[src/rtl/logic_gate_pkg.sv]
// Shared definitions for the registered bitwise logic unit: opcode
// encodings and the legal parameter ranges.
package logic_gate_pkg;

    // Opcode encodings for in_op / out_op
    localparam logic [2:0] OP_AND  = 3'd0;
    localparam logic [2:0] OP_NAND = 3'd1;
    localparam logic [2:0] OP_OR   = 3'd2;
    localparam logic [2:0] OP_NOR  = 3'd3;
    localparam logic [2:0] OP_XOR  = 3'd4;
    localparam logic [2:0] OP_XNOR = 3'd5;
    localparam logic [2:0] OP_BUF  = 3'd6;
    localparam logic [2:0] OP_NOT  = 3'd7;

    // Legal parameter ranges
    localparam int MIN_WIDTH = 1;
    localparam int MAX_WIDTH = 32;
    localparam int MIN_NIN   = 2;
    localparam int MAX_NIN   = 8;

endpackage

[src/rtl/logic_gate_pipe_gate_slice.sv]
// One bit position of the gate network: reduces NIN operand bits with
// built-in gate primitives and selects the result named by the opcode.
module gate_slice
    import logic_gate_pkg::*;
#(
    parameter int NIN = 2
) (
    input  logic [NIN-1:0] in_bits,
    input  logic [2:0]     op,
    output logic           y
);

    // Unused primitive inputs are tied to the identity element of each
    // gate (1 for and/nand, 0 for or/nor/xor/xnor), so one fixed-width
    // instance per gate type computes the NIN-operand reduction exactly.
    logic [MAX_NIN-1:0] one_pad;
    logic [MAX_NIN-1:0] zero_pad;

    wire y_and;
    wire y_nand;
    wire y_or;
    wire y_nor;
    wire y_xor;
    wire y_xnor;
    wire y_buf;
    wire y_not;

    // Pad the live operand bits out to the fixed primitive width
    always_comb begin
        one_pad            = '1;
        zero_pad           = '0;
        one_pad[NIN-1:0]   = in_bits;
        zero_pad[NIN-1:0]  = in_bits;
    end

    and  u_and  (y_and,  one_pad[0],  one_pad[1],  one_pad[2],  one_pad[3],
                         one_pad[4],  one_pad[5],  one_pad[6],  one_pad[7]);
    nand u_nand (y_nand, one_pad[0],  one_pad[1],  one_pad[2],  one_pad[3],
                         one_pad[4],  one_pad[5],  one_pad[6],  one_pad[7]);
    or   u_or   (y_or,   zero_pad[0], zero_pad[1], zero_pad[2], zero_pad[3],
                         zero_pad[4], zero_pad[5], zero_pad[6], zero_pad[7]);
    nor  u_nor  (y_nor,  zero_pad[0], zero_pad[1], zero_pad[2], zero_pad[3],
                         zero_pad[4], zero_pad[5], zero_pad[6], zero_pad[7]);
    xor  u_xor  (y_xor,  zero_pad[0], zero_pad[1], zero_pad[2], zero_pad[3],
                         zero_pad[4], zero_pad[5], zero_pad[6], zero_pad[7]);
    xnor u_xnor (y_xnor, zero_pad[0], zero_pad[1], zero_pad[2], zero_pad[3],
                         zero_pad[4], zero_pad[5], zero_pad[6], zero_pad[7]);
    buf  u_buf  (y_buf,  in_bits[0]);
    not  u_not  (y_not,  in_bits[0]);

    // Select the gate output named by the opcode
    always_comb begin
        y = 1'b0;
        case (op)
            OP_AND:  y = y_and;
            OP_NAND: y = y_nand;
            OP_OR:   y = y_or;
            OP_NOR:  y = y_nor;
            OP_XOR:  y = y_xor;
            OP_XNOR: y = y_xnor;
            OP_BUF:  y = y_buf;
            OP_NOT:  y = y_not;
            default: y = 1'b0;
        endcase
    end

endmodule

[src/rtl/logic_gate_pipe.sv]
// Two-stage registered bitwise logic unit. S1 captures operands and
// opcode, S2 captures the gate-network result and drives the outputs.
// Handshake: a beat moves on any cycle where valid && ready are both high;
// ready is computed combinationally back through the stages so a full
// pipeline still accepts a beat in the same cycle the output is taken.
module logic_gate_pipe
    import logic_gate_pkg::*;
#(
    parameter int WIDTH = 8,
    parameter int NIN   = 2,
    parameter int CNT_W = 16
) (
    input  logic                 clk,
    input  logic                 rst_n,
    input  logic                 in_valid,
    output logic                 in_ready,
    input  logic [NIN*WIDTH-1:0] in_data,
    input  logic [2:0]           in_op,
    output logic                 out_valid,
    input  logic                 out_ready,
    output logic [WIDTH-1:0]     out_data,
    output logic [2:0]           out_op,
    output logic [CNT_W-1:0]     done_cnt
);

    if (WIDTH < MIN_WIDTH || WIDTH > MAX_WIDTH || NIN < MIN_NIN || NIN > MAX_NIN) begin : g_param_check
        $error("logic_gate_pipe: WIDTH or NIN outside the supported range");
    end

    localparam logic [CNT_W-1:0] CNT_ONE = {{(CNT_W-1){1'b0}}, 1'b1};

    logic                 s1_valid_q, s1_valid_d;
    logic [NIN*WIDTH-1:0] s1_data_q,  s1_data_d;
    logic [2:0]           s1_op_q,    s1_op_d;
    logic                 s2_valid_q, s2_valid_d;
    logic [WIDTH-1:0]     s2_data_q,  s2_data_d;
    logic [2:0]           s2_op_q,    s2_op_d;
    logic [CNT_W-1:0]     done_cnt_q, done_cnt_d;

    logic                 s1_ready;
    logic                 s2_ready;
    logic                 s1_load;
    logic                 s2_load;
    logic [WIDTH-1:0]     net_result;

    // Gate network: one slice per bit position, fed from the S1 registers
    for (genvar i = 0; i < WIDTH; i++) begin : g_bit
        logic [NIN-1:0] slice_bits;

        // Gather bit i of every operand
        always_comb begin
            slice_bits = '0;
            for (int k = 0; k < NIN; k++) begin
                slice_bits[k] = s1_data_q[k*WIDTH + i];
            end
        end

        gate_slice #(.NIN(NIN)) u_slice (
            .in_bits (slice_bits),
            .op      (s1_op_q),
            .y       (net_result[i])
        );
    end

    // Ready chain, stage loads and next-state values
    always_comb begin
        s2_ready   = !s2_valid_q || out_ready;
        s1_ready   = !s1_valid_q || s2_ready;
        s1_load    = in_valid && s1_ready;
        s2_load    = s1_valid_q && s2_ready;

        s1_valid_d = s1_load || (s1_valid_q && !s2_ready);
        s1_data_d  = s1_data_q;
        s1_op_d    = s1_op_q;
        if (s1_load) begin
            s1_data_d = in_data;
            s1_op_d   = in_op;
        end

        s2_valid_d = s2_load || (s2_valid_q && !out_ready);
        s2_data_d  = s2_data_q;
        s2_op_d    = s2_op_q;
        if (s2_load) begin
            s2_data_d = net_result;
            s2_op_d   = s1_op_q;
        end

        done_cnt_d = done_cnt_q;
        if (s2_valid_q && out_ready && (done_cnt_q != {CNT_W{1'b1}})) begin
            done_cnt_d = done_cnt_q + CNT_ONE;
        end
    end

    // Pipeline and counter registers; reset discards every in-flight beat
    always_ff @(posedge clk or negedge rst_n) begin
        if (!rst_n) begin
            s1_valid_q <= 1'b0;
            s1_data_q  <= '0;
            s1_op_q    <= '0;
            s2_valid_q <= 1'b0;
            s2_data_q  <= '0;
            s2_op_q    <= '0;
            done_cnt_q <= '0;
        end else begin
            s1_valid_q <= s1_valid_d;
            s1_data_q  <= s1_data_d;
            s1_op_q    <= s1_op_d;
            s2_valid_q <= s2_valid_d;
            s2_data_q  <= s2_data_d;
            s2_op_q    <= s2_op_d;
            done_cnt_q <= done_cnt_d;
        end
    end

    assign in_ready  = s1_ready;
    assign out_valid = s2_valid_q;
    assign out_data  = s2_data_q;
    assign out_op    = s2_op_q;
    assign done_cnt  = done_cnt_q;

endmodule
[config.mk]
export PLATFORM = ihp-sg13g2
export DESIGN_NAME = logic_gate_pipe
export DESIGN_NICKNAME = d
export VERILOG_FILES = /design/src/rtl/logic_gate_pkg.sv /design/src/rtl/logic_gate_pipe_gate_slice.sv /design/src/rtl/logic_gate_pipe.sv
export SDC_FILE = /design/constraint.sdc
export NUM_CORES = 1
export LEC_CHECK = 0
export BUFFER_PORTS_ARGS = -buffer_cell sg13g2_buf_4
export CAP_MARGIN = 25
export CORE_MARGIN = 24
export CORE_UTILIZATION = 50
export DETAILED_ROUTE_END_ITERATION = 10
export PLACE_DENSITY = 0.85
export SETUP_SLACK_MARGIN = 0.1
export SLEW_MARGIN = 25
export SYNTH_ARGS = -nofsm -noshare
export SYNTH_HDL_FRONTEND = slang
export SYNTH_SLANG_ARGS = --single-unit
[constraint.sdc]
create_clock -name clk -period 1.05 [get_ports clk]
set_input_delay 0.1575 -clock clk [delete_from_list [all_inputs] [get_ports clk]]
set_output_delay 0.1575 -clock clk [all_outputs]
set_load 0.02 [all_outputs]
Word level (Yosys, flattened, before mapping) --
Cells that the tools add are included.
Word-level totals: register bits after elaboration 48, bits of input ports 23, output and inout port bits 29, logic and storage cells 95
Cells by class: add/subtract/negate cells 1, equality and inequality tests 8, muxes and demuxes 8, bitwise operators 24, reduce and logical (&&, ||, !) cells 47
Operators with widths (count):
- $pmux W1 S8 | 8
- $reduce_xnor A8 Y1 | 8
- $reduce_xor A8 Y1 | 8
- $not A1 Y1 | 24
- $add A16 B1 Y16 const B | 1
- $ne A16 B16 Y1 const B | 1
- $reduce_and A2 Y1 | 8
- $reduce_or A2 Y1 | 8
- $eq A3 B3 Y1 const B | 4
- $eq A3 B2 Y1 const B | 2
- $logic_and A1 B1 Y1 | 6
- $logic_not A1 Y1 | 4
- $logic_or A1 B1 Y1 | 4
- $eq A3 B1 Y1 const B | 1
- $logic_not A3 Y1 | 1

Depth between registers and ports, before layout --
Gate-level depths: netlist of run 1.
word-level depth 5, mapped depth 7, gate-level depth less buffers 4

Hierarchy --
A second synthesis of run 1 with hierarchy kept.
Unflattened totals: cell total of the unflattened synthesis 212, area, all modules 4243.9 µm²
Modules (own cells, without submodules):
- logic_gate_pipe | times used 1, cells each 148, area each 3605.2 µm², seq. area each 2351.5 µm²
- gate_slice | times used 8, cells each 8, area each 79.8 µm², seq. area each 0.0 µm²

Least setup slack after synthesis of run 1 --
No wires, ideal clock.
path type register -> register, start point register s2_valid_q, in the netlist out_valid, end point register s1_op_q[2], setup time 0.122 ns, arrival 1.089 ns, data required time 0.928 ns, path slack -0.161 ns, cell stages (with the launch flop) 7, buffers on the path 2, clock period less this slack 1.211 ns, path through dfrbpq_1 > nor2b_1 > nand2_1 > nand2_1 > buf_4 > buf_4 > mux2_1
Between the ends: longest elaborated chain between the ends 4
RTL lines:
- start: declaration | line logic_gate_pipe.sv:35 | logic s2_valid_q, s2_valid_d;
- start signal: assignment | line logic_gate_pipe.sv:108 | s2_valid_q <= s2_valid_d;
- $logic_not A1 Y1 | line logic_gate_pipe.sv:67 | s2_ready = !s2_valid_q || out_ready;
- $logic_or A1 B1 Y1 | line logic_gate_pipe.sv:67
- $logic_or A1 B1 Y1 | line logic_gate_pipe.sv:68 | s1_ready = !s1_valid_q || s2_ready;
- net in_ready | line logic_gate_pipe.sv:16 | output logic in_ready,
- $logic_and A1 B1 Y1 | line logic_gate_pipe.sv:69 | s1_load = in_valid && s1_ready;
- end signal: assignment | line logic_gate_pipe.sv:107 | s1_op_q <= s1_op_d;
- end: declaration | line logic_gate_pipe.sv:34 | logic [2:0] s1_op_q, s1_op_d;
The timed path passes the listed nets, and every way through them passes these cells. A chain may end at the register's enable or synchronous reset.

Worst setup path after layout of run 1 --
start point register done_cnt_q[8], in the netlist done_cnt[8], end point register done_cnt_q[7], in the netlist done_cnt[7]
Between the ends: longest elaborated chain between the ends 2
RTL lines:
- start: declaration | line logic_gate_pipe.sv:38 | logic [CNT_W-1:0] done_cnt_q, done_cnt_d;
- start signal: assignment | line logic_gate_pipe.sv:111 | done_cnt_q <= done_cnt_d;
- $ne A16 B16 Y1 | line logic_gate_pipe.sv:89 | if (s2_valid_q && out_ready && (done_cnt_q != {CNT_W{1'b1}})) begin
- $logic_and A1 B1 Y1 | line logic_gate_pipe.sv:89
No other way between the ends.

==> results of run 1 <==
-- worst register-to-register path, delay by kind of cell (launching register included) --
| family | cells | stage delay (ns) |
|---|---|---|
| buf+inv | 2 | 0.27 |
| flops | 1 | 0.19 |
| simple gates | 3 | 0.39 |
| xor+xnor | 1 | 0.10 |
-- through the flow --
step,cell area (µm²),hold slack (ns)
final,5880,0.101
after global routing,5880,0.0689
after CTS,5750,0.0915
after detailed placement,5460,0.306
after global placement,5460,0.302
after floorplan,4490,0.254
-- routing by layer --
layer   wire, µm  vias up
Metal1         -     1104
Metal2      5120      989
Metal3      3990       83
Metal4       426        0
Metal5         0        -
-- sequential cells by signal, summed over array words and instances (netlist names) --
| signal | count |
|---|---|
| s1_data_q | 16 |
| out_data | 8 |
| done_cnt | 16 |
| s1_valid_q | 1 |
| out_valid | 1 |
| s1_op_q | 3 |
| out_op | 3 |
-- power breakdown --
| group | internal (mW) | switching, mW | total (mW) |
|---|---|---|---|
| logic | 0.784 | 0.769 | 1.55 |
| clock network | 0.390 | 0.409 | 0.798 |
| registers | 2.98 | 0.204 | 3.19 |
| total | 4.16 | 1.38 | 5.54 |
-- kinds of logic (layout without fill, tap and decap cells) --
family / count (synthesis) / count (layout) / synth area share
XOR/XNOR: 5 / 5 / 0.0165
multiplexers: 24 / 24 / 0.0990
AND/OR/NAND/NOR: 84 / 84 / 0.191
AO/OA/AOI/OAI: 52 / 52 / 0.126
flip-flops: 48 / 48 / 0.535
buffers and inverters: 19 / 129 / 0.0326
-- timing repair --
item | 4_1_cts | 5_1_grt
pin swaps | 15 | 12
setup endpoints to repair | 19 | 41
hold endpoints to repair | 0 | 0
resized for setup | 18 | 9
hold buffers | 0 | 0
setup buffers | 3 | 8
-- placed cells by master, fill, tap and decap left out, types with 3 or more instances in the layout --
master / n
a21o_1: 18
a21oi_1: 17
a21oi_2: 6
a22oi_1: 9
and2_1: 3
and4_1: 3
buf_1: 44
buf_2: 12
buf_4: 60
buf_8: 5
dfrbpq_1: 39
dfrbpq_2: 9
inv_1: 7
mux2_1: 24
nand2_1: 7
nand2_2: 4
nand2b_1: 3
nand3_1: 11
nand3b_1: 14
nand4_1: 11
nor2_1: 5
nor3_2: 3
nor4_2: 3
or2_1: 7
xnor2_1: 4
-- cell type report --
cell class	count	area, µm²	share of cell area
clock buffers	16	181	0.0309
repair buffers	106	1280	0.218
multi-input cells	165	2010	0.342
flip-flops and latches	48	2370	0.403
inverters	7	38.1	0.00648
-- worst paths after layout --
kind                                    from           end
worst max register to register   done_cnt[8]   done_cnt[7]
min in group asynchronous              rst_n  s1_data_q[9]
worst max-delay path             done_cnt[8]   done_cnt[7]
worst min register to register  done_cnt[15]  done_cnt[15]
worst min-delay path                in_valid    s1_valid_q
max in group asynchronous              rst_n  done_cnt[13]
==> reports/results.txt, run 1 <==
LEAKAGE - 210 nW
Core ar. - 0.00849 mm²
most common cell in the netlist - dfrbpq_1
Die H - 142 µm
Main synth FF type - dfrbpq_1
# diodes - 0
Worst-Margin Slew - 0.245 ns
period utilisation layout - 1.00
final core occ - 0.692
buffers added on ports - 51
final cell count without fillers - 342
Final Max Slew Viols - 0
dpl cells - 315
Worst EP arrival - 1.17 ns
post-detailed-route via-to-cell ratio - 6.36
setup_tns - -0.000591 ns
Clock transition at path regs - 0.05 ns
number of fillers in the final layout - 372
# DRC - 0
TritonCTS buffer count - 9
CP cell instances - nand4_1 > buf_1 > nor3_2 > buf_2 > nor3_2 > xnor2_1
Cells after Synth - 232
initial core utilization - 0.518
Synth Cell Area - 0.00440 mm²
Final ANT Viol Nets - 0
crit path capture type - flip-flop
fin nets - 360
Slew Limit Headroom - 0.902
total design power - 5.54 mW
CP required - 1.17 ns
Buf+Inv Stages, Crit Path - 2
clock latency on the worst-skew pair - 0.24 ns
Tmin final - 1.05 ns
n_taps - 0
GP Congestion - 0.541
kind of critical path - flip-flop to flip-flop
crit path launch type - flip-flop
Crit path top cell by count - nor3_2
Final Hold Vio Count - 0
pin count of the biggest net entering global routing - 9
Die Width - 142 µm
Worst Setup Slack, final - -0.000569 ns
Max Root-Sink Buffers - 2
synth top area cells - dfrbpq_1 53%, mux2_1 9.9%, a21o_1 5.2%
drt initial violations - 179
Metal2 Use GR - 0.177
CTS tree - done
library cells used by synthesis - 27
status - finished with violations
CP delay by family, top - simple AND/OR/NAND/NOR gates
VDD IR max - 0.00551 V
max-cap viol count - 0
R2R cell count - 6
power per cell area - 942 mW/mm²
area fraction of the dominant cell type after synthesis - 0.535
Yosys warning count - 1
synth cell count leaders - 48 x dfrbpq_1, 24 x mux2_1, 23 x a21oi_1
worst hold path type - input port to flip-flop
CP max-delay cell - dfrbpq_2
drt total wl - 9540 µm
DP Worst Slack - -0.0432 ns
drt first pass iters - 4
Setup violations, final - 2
grt Metal3 use - 0.0956
syn nets - 255
share of layout cells above drive strength 1 - 0.316
reg-to-reg slack, setup - -0.0006 ns
Seq/Total Area, Yosys - 0.535
area grow syn2layout - 33.7%
Die ar. - 0.0201 mm²
antenna violations before repair - 0
first-pass GRT wire length - 14500 µm
clk sinks - 48
Clock Skew - 0.00890 ns
Levels on crit path - 6
GRT Total Usage - 0.0658
fmax - 0.952 GHz
grt total ovfl - 0
worst hold stages - 2
leading area contributor after synthesis - dfrbpq_1
Yosys reg bits - 48
RSZ-0062 raised after global routing - true
Root Buffer - buf_4
failing checks - setup timing
row count - 24
Slowest Stage Delay on Critical Path - 0.19 ns
vias - 2176
Final HPWL DP - 7010 µm
H-tree depth - 3
crit path max fanout - 4
top-level I/O count - 52
Most Used Layer, Global Route - Metal2
WL/cell - 27.9 µm
max-fanout violation count - 0
grt Metal4 use - 0
vias in the first global route - 2122
syn avg cell area - 19.0 µm²
Power figures use the tool's default switching activity.
==> inputs of run 2 (changes only) <==
Settings changed: BUFFER_PORTS_ARGS -buffer_cell sg13g2_buf_4 to -buffer_cell sg13g2_buf_1, CORE_MARGIN 24 to 25, SKIP_LAST_GASP set to 1.
==> reports/results.txt, run 2 (synthesized netlist as in run 1, its figures left out) <==
Slowest Stage Delay on Critical Path - 0.20 ns (about the same)
Final ANT Viol Nets - 0 (unchanged)
kind of critical path - flip-flop to flip-flop
max-fanout violation count - 0 (unchanged)
WL/cell - 26.4 µm (-5.2%)
Clock Skew - 0.00538 ns (-0.00352 ns)
worst hold stages - 2 (unchanged)
CP cell instances - and4_1 > nand4_1 > buf_2 > nor4_2 > mux2_1
area grow syn2layout - 25.9%
R2R Path Start - done_cnt[2]
drt total wl - 9200 µm (-3.5%)
Worst EP arrival - 1.19 ns (+0.02 ns)
RSZ-0062 raised after global routing - true
clock latency on the worst-skew pair - 0.23 ns (about the same)
Buf+Inv Stages, Crit Path - 1 (-1)
Final Hold Vio Count - 0 (unchanged)
Clock transition at path regs - 0.05 ns (about the same)
Final HPWL DP - 6840 µm (-2.5%)
LEAKAGE - 218 nW (+3.7%)
worst hold path type - input port to flip-flop
fin nets - 366 (+1.7%)
# DRC - 0 (unchanged)
WHS - 0.103 ns (+0.00202 ns)
TritonCTS buffer count - 9 (unchanged)
dpl cell area - 0.00507 mm² (-7.1%)
setup_tns - -0.0544 ns (-0.0538 ns)
max-cap viol count - 0 (unchanged)
vias - 2154 (-1.0%)
cts hold-fix bufs - 0 (unchanged)
most frequent cells in the layout - 96 x buf_1, 39 x dfrbpq_1, 24 x mux2_1
share of layout cells above drive strength 1 - 0.184 (-0.132)
Die Width - 144 µm (+1.4%)
post-detailed-route via-to-cell ratio - 6.19 (-2.7%)
DP Worst Slack - -0.0403 ns (+0.00288 ns)
reg2reg end - done_cnt[10]
Setup violations, final - 4 (+2)
fmax - 0.931 GHz (-2.2%)
Worst-Margin Slew - 0.221 ns (-0.0247 ns)
final core occ - 0.656 (-0.0366)
# diodes - 0 (unchanged)
final instance area - 0.00554 mm² (-5.8%)
hold wc startpoint - in_valid
R2R cell count - 5 (-1)
status - finished with violations
crit path from - done_cnt[2]
CP max-delay cell - dfrbpq_2
H-tree depth - 3 (unchanged)
clk sinks - 48 (unchanged)
Die ar. - 0.0207 mm² (+2.8%)
Final Max Slew Viols - 0 (unchanged)
first-pass GRT wire length - 13900 µm (-4.4%)
Max Root-Sink Buffers - 2 (unchanged)
Die H - 144 µm (+1.4%)
dpl cells - 310 (-1.6%)
vias in the first global route - 2148 (+1.2%)
Tmin final - 1.07 ns (+0.0236 ns)
GRT Total Usage - 0.0619 (-0.00390)
reg-to-reg slack, setup - -0.02 ns (-0.02 ns)
top-level I/O count - 52 (unchanged)
drt initial violations - 117 (-35%)
buffers added on ports - 51 (unchanged)
pin count of the biggest net entering global routing - 9 (unchanged)
commonest non-fill, non-tap cell in the layout - buf_1
crit path capture type - flip-flop
GP Congestion - 0.507 (-6.4%)
CP delay by family, top - simple AND/OR/NAND/NOR gates
Worst Setup Slack, final - -0.0241 ns (-0.0236 ns)
failing checks - setup timing
crit path launch type - flip-flop
crit path max fanout - 5 (+1)
final cell count without fillers - 348 (+1.8%)
initial core utilization - 0.521 (+0.00267)
row count - 24 (unchanged)
period utilisation layout - 1.02 (+0.0224)
antenna violations before repair - 0 (unchanged)
drt first pass iters - 4 (unchanged)
VDD IR max - 0.00533 V (-3.2%)
n_taps - 0 (unchanged)
total design power - 5.27 mW (-4.9%)
Core ar. - 0.00845 mm² (-0.51%)
Root Buffer - buf_4
power per cell area - 951 mW/mm² (+0.88%)
Worst Hold Path EP - s1_valid_q
CTS tree - done
grt total ovfl - 0 (unchanged)
CP required - 1.17 ns (about the same)
Slew Limit Headroom - 0.912 (+0.00985)
[run 2: how the worst max path moves through the flow]
stage | end | depth (start not counted) | slack [ns]
final | done_cnt[10] | 5 | -0.02
after global routing | done_cnt[10] | 5 | -0.11
after CTS | done_cnt[10] | 5 | 0.02
after detailed placement | done_cnt[9] | 5 | -0.04
after global placement | done_cnt[13] | 4 | 0.03
after floorplan | done_cnt[10] | 4 | -0.02
[run 2: area by class of cell]
cell class                      count  area (µm²)
Timing Repair Buffer              112         934
Multi-Input combinational cell    165        2020
Sequential cell                    48        2370
Inverter                            7        38.1
Fill cell                         397        2910
Clock buffer                       16         181
[run 2: layer usage]
metal	track usage	vias up	routed length, µm
Metal4	0.00320	0	328
Metal5	0	-	0
Metal2	0.160	974	4890
Metal1	-	1120	-
Metal3	0.0927	60	3990
[run 2: power breakdown]
| group | total, mW | switching [mW] | internal (mW) |
|---|---|---|---|
| Clock | 0.793 | 0.403 | 0.390 |
| Combinational | 1.28 | 0.736 | 0.547 |
| Sequential | 3.19 | 0.204 | 2.99 |
| Total | 5.27 | 1.34 | 3.92 |
[run 2: timing repair]
item,in CTS,in global routing
setup buffers,6,16
endpoints found under the setup margin,16,41
endpoints found under the hold margin,0,0
pin swaps,10,15
resized for setup,13,18
==> inputs of run 3 (changes only) <==
Settings changed: CORE_UTILIZATION 50 to 49, PLACE_DENSITY 0.85 to 0.84, SYNTH_HIERARCHICAL set to 1, TNS_END_PERCENT set to 5.
==> reports/results.txt, run 3 <==
Die Width - 143 µm (-0.50%)
most common cell in the netlist - dfrbpq_1
CP cell instances - buf_8 > buf_16 > or2_1 > a21oi_1 > a221oi_1 > xor2_1 > mux2_1
GRT Total Usage - 0.0587 (-0.00321)
kind of critical path - flip-flop to flip-flop
synth cell count leaders - 48 x dfrbpq_1, 34 x mux2_1, 14 x a21oi_1
Final Max Slew Viols - 0 (unchanged)
post-detailed-route via-to-cell ratio - 5.91 (-4.6%)
area grow syn2layout - 26.6%
Die ar. - 0.0205 mm² (-1.0%)
crit path launch type - flip-flop
Metal3 WL post-DR - 3290 µm (-17%)
commonest non-fill, non-tap cell in the layout - buf_1
Synth Cell Area - 0.00424 mm² (-3.5%)
crit path from - s1_op_q[2]
CP required - 1.16 ns (about the same)
synth top area cells - dfrbpq_1 55%, mux2_1 15%, xor2_1 3.8%
final core occ - 0.643 (-0.0129)
status - finished clean
syn nets - 235 (-7.8%)
Cells after Synth - 212 (-8.6%)
final instance area - 0.00537 mm² (-3.0%)
clock latency on the worst-skew pair - 0.23 ns (about the same)
wire length on Metal2 - 4850 µm (-0.78%)
number of fillers in the final layout - 417 (+5.0%)
area fraction of the dominant cell type after synthesis - 0.554 (+0.0194)
GP Congestion - 0.517 (+2.0%)
grt total ovfl - 0 (unchanged)
Yosys warning count - 11 (+10)
Die H - 143 µm (-0.50%)
Final HPWL DP - 6700 µm (-2.1%)
setup_tns - 0 ns (+0.0544 ns)
share of layout cells above drive strength 1 - 0.130 (-0.0544)
Setup violations, final - 0 (-4)
LEAKAGE - 220 nW (+1.1%)
CP delay by family, top - flip-flops
max-fanout violation count - 0 (unchanged)
Clock Skew - 0.00636 ns (+0.000982 ns)
fmax - 0.969 GHz (+4.1%)
dpl cells - 305 (-1.6%)
drt total wl - 8540 µm (-7.2%)
reg-to-reg slack, setup - 0.02 ns (+0.04 ns)
n_taps - 0 (unchanged)
initial core utilization - 0.508 (-0.0130)
final cell count without fillers - 332 (-4.6%)
hold wc startpoint - in_valid
Root Buffer - buf_4
Clock transition at path regs - 0.05 ns (about the same)
crit path capture type - flip-flop
CTS tree - done
Worst EP arrival - 1.14 ns (-0.05 ns)
worst hold path type - input port to flip-flop
Max Root-Sink Buffers - 2 (unchanged)
vias - 1961 (-9.0%)
most frequent cells in the layout - 92 x buf_1, 42 x dfrbpq_1, 34 x mux2_1
drt first pass iters - 4 (unchanged)
dpl cell area - 0.00501 mm² (-1.2%)
pin count of the biggest net entering global routing - 9 (unchanged)
syn avg cell area - 20.0 µm² (+5.6%)
RSZ-0062 raised after global routing - true
Seq/Total Area, Yosys - 0.554 (+0.0194)
antenna violations before repair - 0 (unchanged)
max-cap viol count - 0 (unchanged)
period utilisation layout - 0.982 (-0.0406)
Final Hold Vio Count - 0 (unchanged)
WL/cell - 25.7 µm (-2.8%)
# DRC - 0 (unchanged)
buffers added on ports - 51 (unchanged)
row count - 24 (unchanged)
library cells used by synthesis - 25 (-7.4%)
first-pass GRT wire length - 12900 µm (-7.0%)
leading area contributor after synthesis - dfrbpq_1
clk sinks - 48 (unchanged)
VDD IR max - 0.00571 V (+7.1%)
crit path max fanout - 8 (+3)
TritonCTS buffer count - 9 (unchanged)
Final ANT Viol Nets - 0 (unchanged)
R2R Path Start - s1_op_q[2]
top-level I/O count - 52 (unchanged)
# diodes - 0 (unchanged)
Worst-Margin Slew - 0.212 ns (-0.00869 ns)
fin nets - 350 (-4.4%)
Slowest Stage Delay on Critical Path - 0.22 ns (+0.02 ns)
Core ar. - 0.00836 mm² (-1.0%)
Routed Metal4 length - 396 µm (+21%)
H-tree depth - 3 (unchanged)
Main synth FF type - dfrbpq_1
Buf+Inv Stages, Crit Path - 2 (+1)
CP max-delay cell - dfrbpq_2
Yosys reg bits - 48 (unchanged)
drt initial violations - 162 (+38%)
Tmin final - 1.03 ns (-0.0426 ns)
vias in the first global route - 1904 (-11%)
Slew Limit Headroom - 0.915 (+0.00347)
power per cell area - 964 mW/mm² (+1.4%)
[run 3: cell types whose count changed in the layout (fill, tap and decap cells not counted), moves of 5 or more]
cell / before / now
a21o_1: 18 / 2
a21oi_1: 19 / 12
a221oi_1: 0 / 8
a22oi_1: 9 / 0
mux2_1: 24 / 34
nand2_2: 5 / 0
nand3b_1: 14 / 1
nand4_1: 11 / 5
nor2b_1: 1 / 9
o21ai_1: 2 / 10
xor2_1: 1 / 11
[run 3: per-stage QoR]
step / setup slack (ns) / hold WS, ns / total power, mW
4_1_cts: 0.0121 / 0.0976 / 5.19
3_3_place_gp: -0.0161 / 0.282 / 4.30
6_report: 0.0185 / 0.105 / 5.18
2_1_floorplan: -0.0562 / 0.254 / 3.87
3_5_place_dp: -0.0376 / 0.290 / 4.36
5_1_grt: -0.0579 / 0.0868 / 5.43
[run 3: repair_timing]
action | 4_1_cts | 5_1_grt
setup buffers | 5 | 6
resized for setup | 9 | 8
hold buffers | 0 | 0
pin swaps | 5 | 7
endpoints found under the setup margin | 40 | 43
[run 3: worst reg2reg max path, stage delays in order (launching register included)]
cell and delay [ns]:
dfrbpq_2 0.22, buf_8 0.09, buf_16 0.07, or2_1 0.07, a21oi_1 0.08, a221oi_1 0.14
xor2_1 0.15, mux2_1 0.11
[run 3: final cells by class]
| type | count | area, µm² | share of cell area |
|---|---|---|---|
| Timing Repair Buffer | 108 | 954 | 0.178 |
| Clock buffer | 16 | 181 | 0.0338 |
| Inverter | 11 | 59.9 | 0.0111 |
| Sequential cell | 48 | 2360 | 0.440 |
| Multi-Input combinational cell | 149 | 1820 | 0.338 |
[run 3: power by group]
group          internal [mW]  total, mW  switching (mW)
clock network          0.390      0.788           0.398
registers               2.97       3.14           0.172
logic                  0.612       1.25           0.637
total                   3.97       5.18            1.21
[run 3: per-layer routing]
layer   track usage  vias to the layer above  part of all wire
Metal5            0                        -                 0
Metal4            0                        0             0.046
Metal3       0.0770                       57              0.39
Metal2        0.169                      873              0.57
Metal1            -                     1031                 -
[run 3: logic make-up (layout without fill, tap and decap cells)]
family | count (synthesis) | in the layout | synth area share
xor+xnor | 13 | 13 | 0.0445
compound gates | 34 | 34 | 0.0847
mux | 34 | 34 | 0.145
flops | 48 | 48 | 0.554
buf+inv | 15 | 135 | 0.0235
simple gates | 68 | 68 | 0.148
[run 3: path summary, 6_finish.rpt]
kind                                 end  cells past startpoint
max                          out_data[5]                      7
min                           s1_valid_q                      2
max reg2reg                  out_data[5]                      7
min reg2reg                    out_valid                      1
max in group asynchronous    done_cnt[3]                      3
min in group asynchronous  s1_data_q[12]                      2
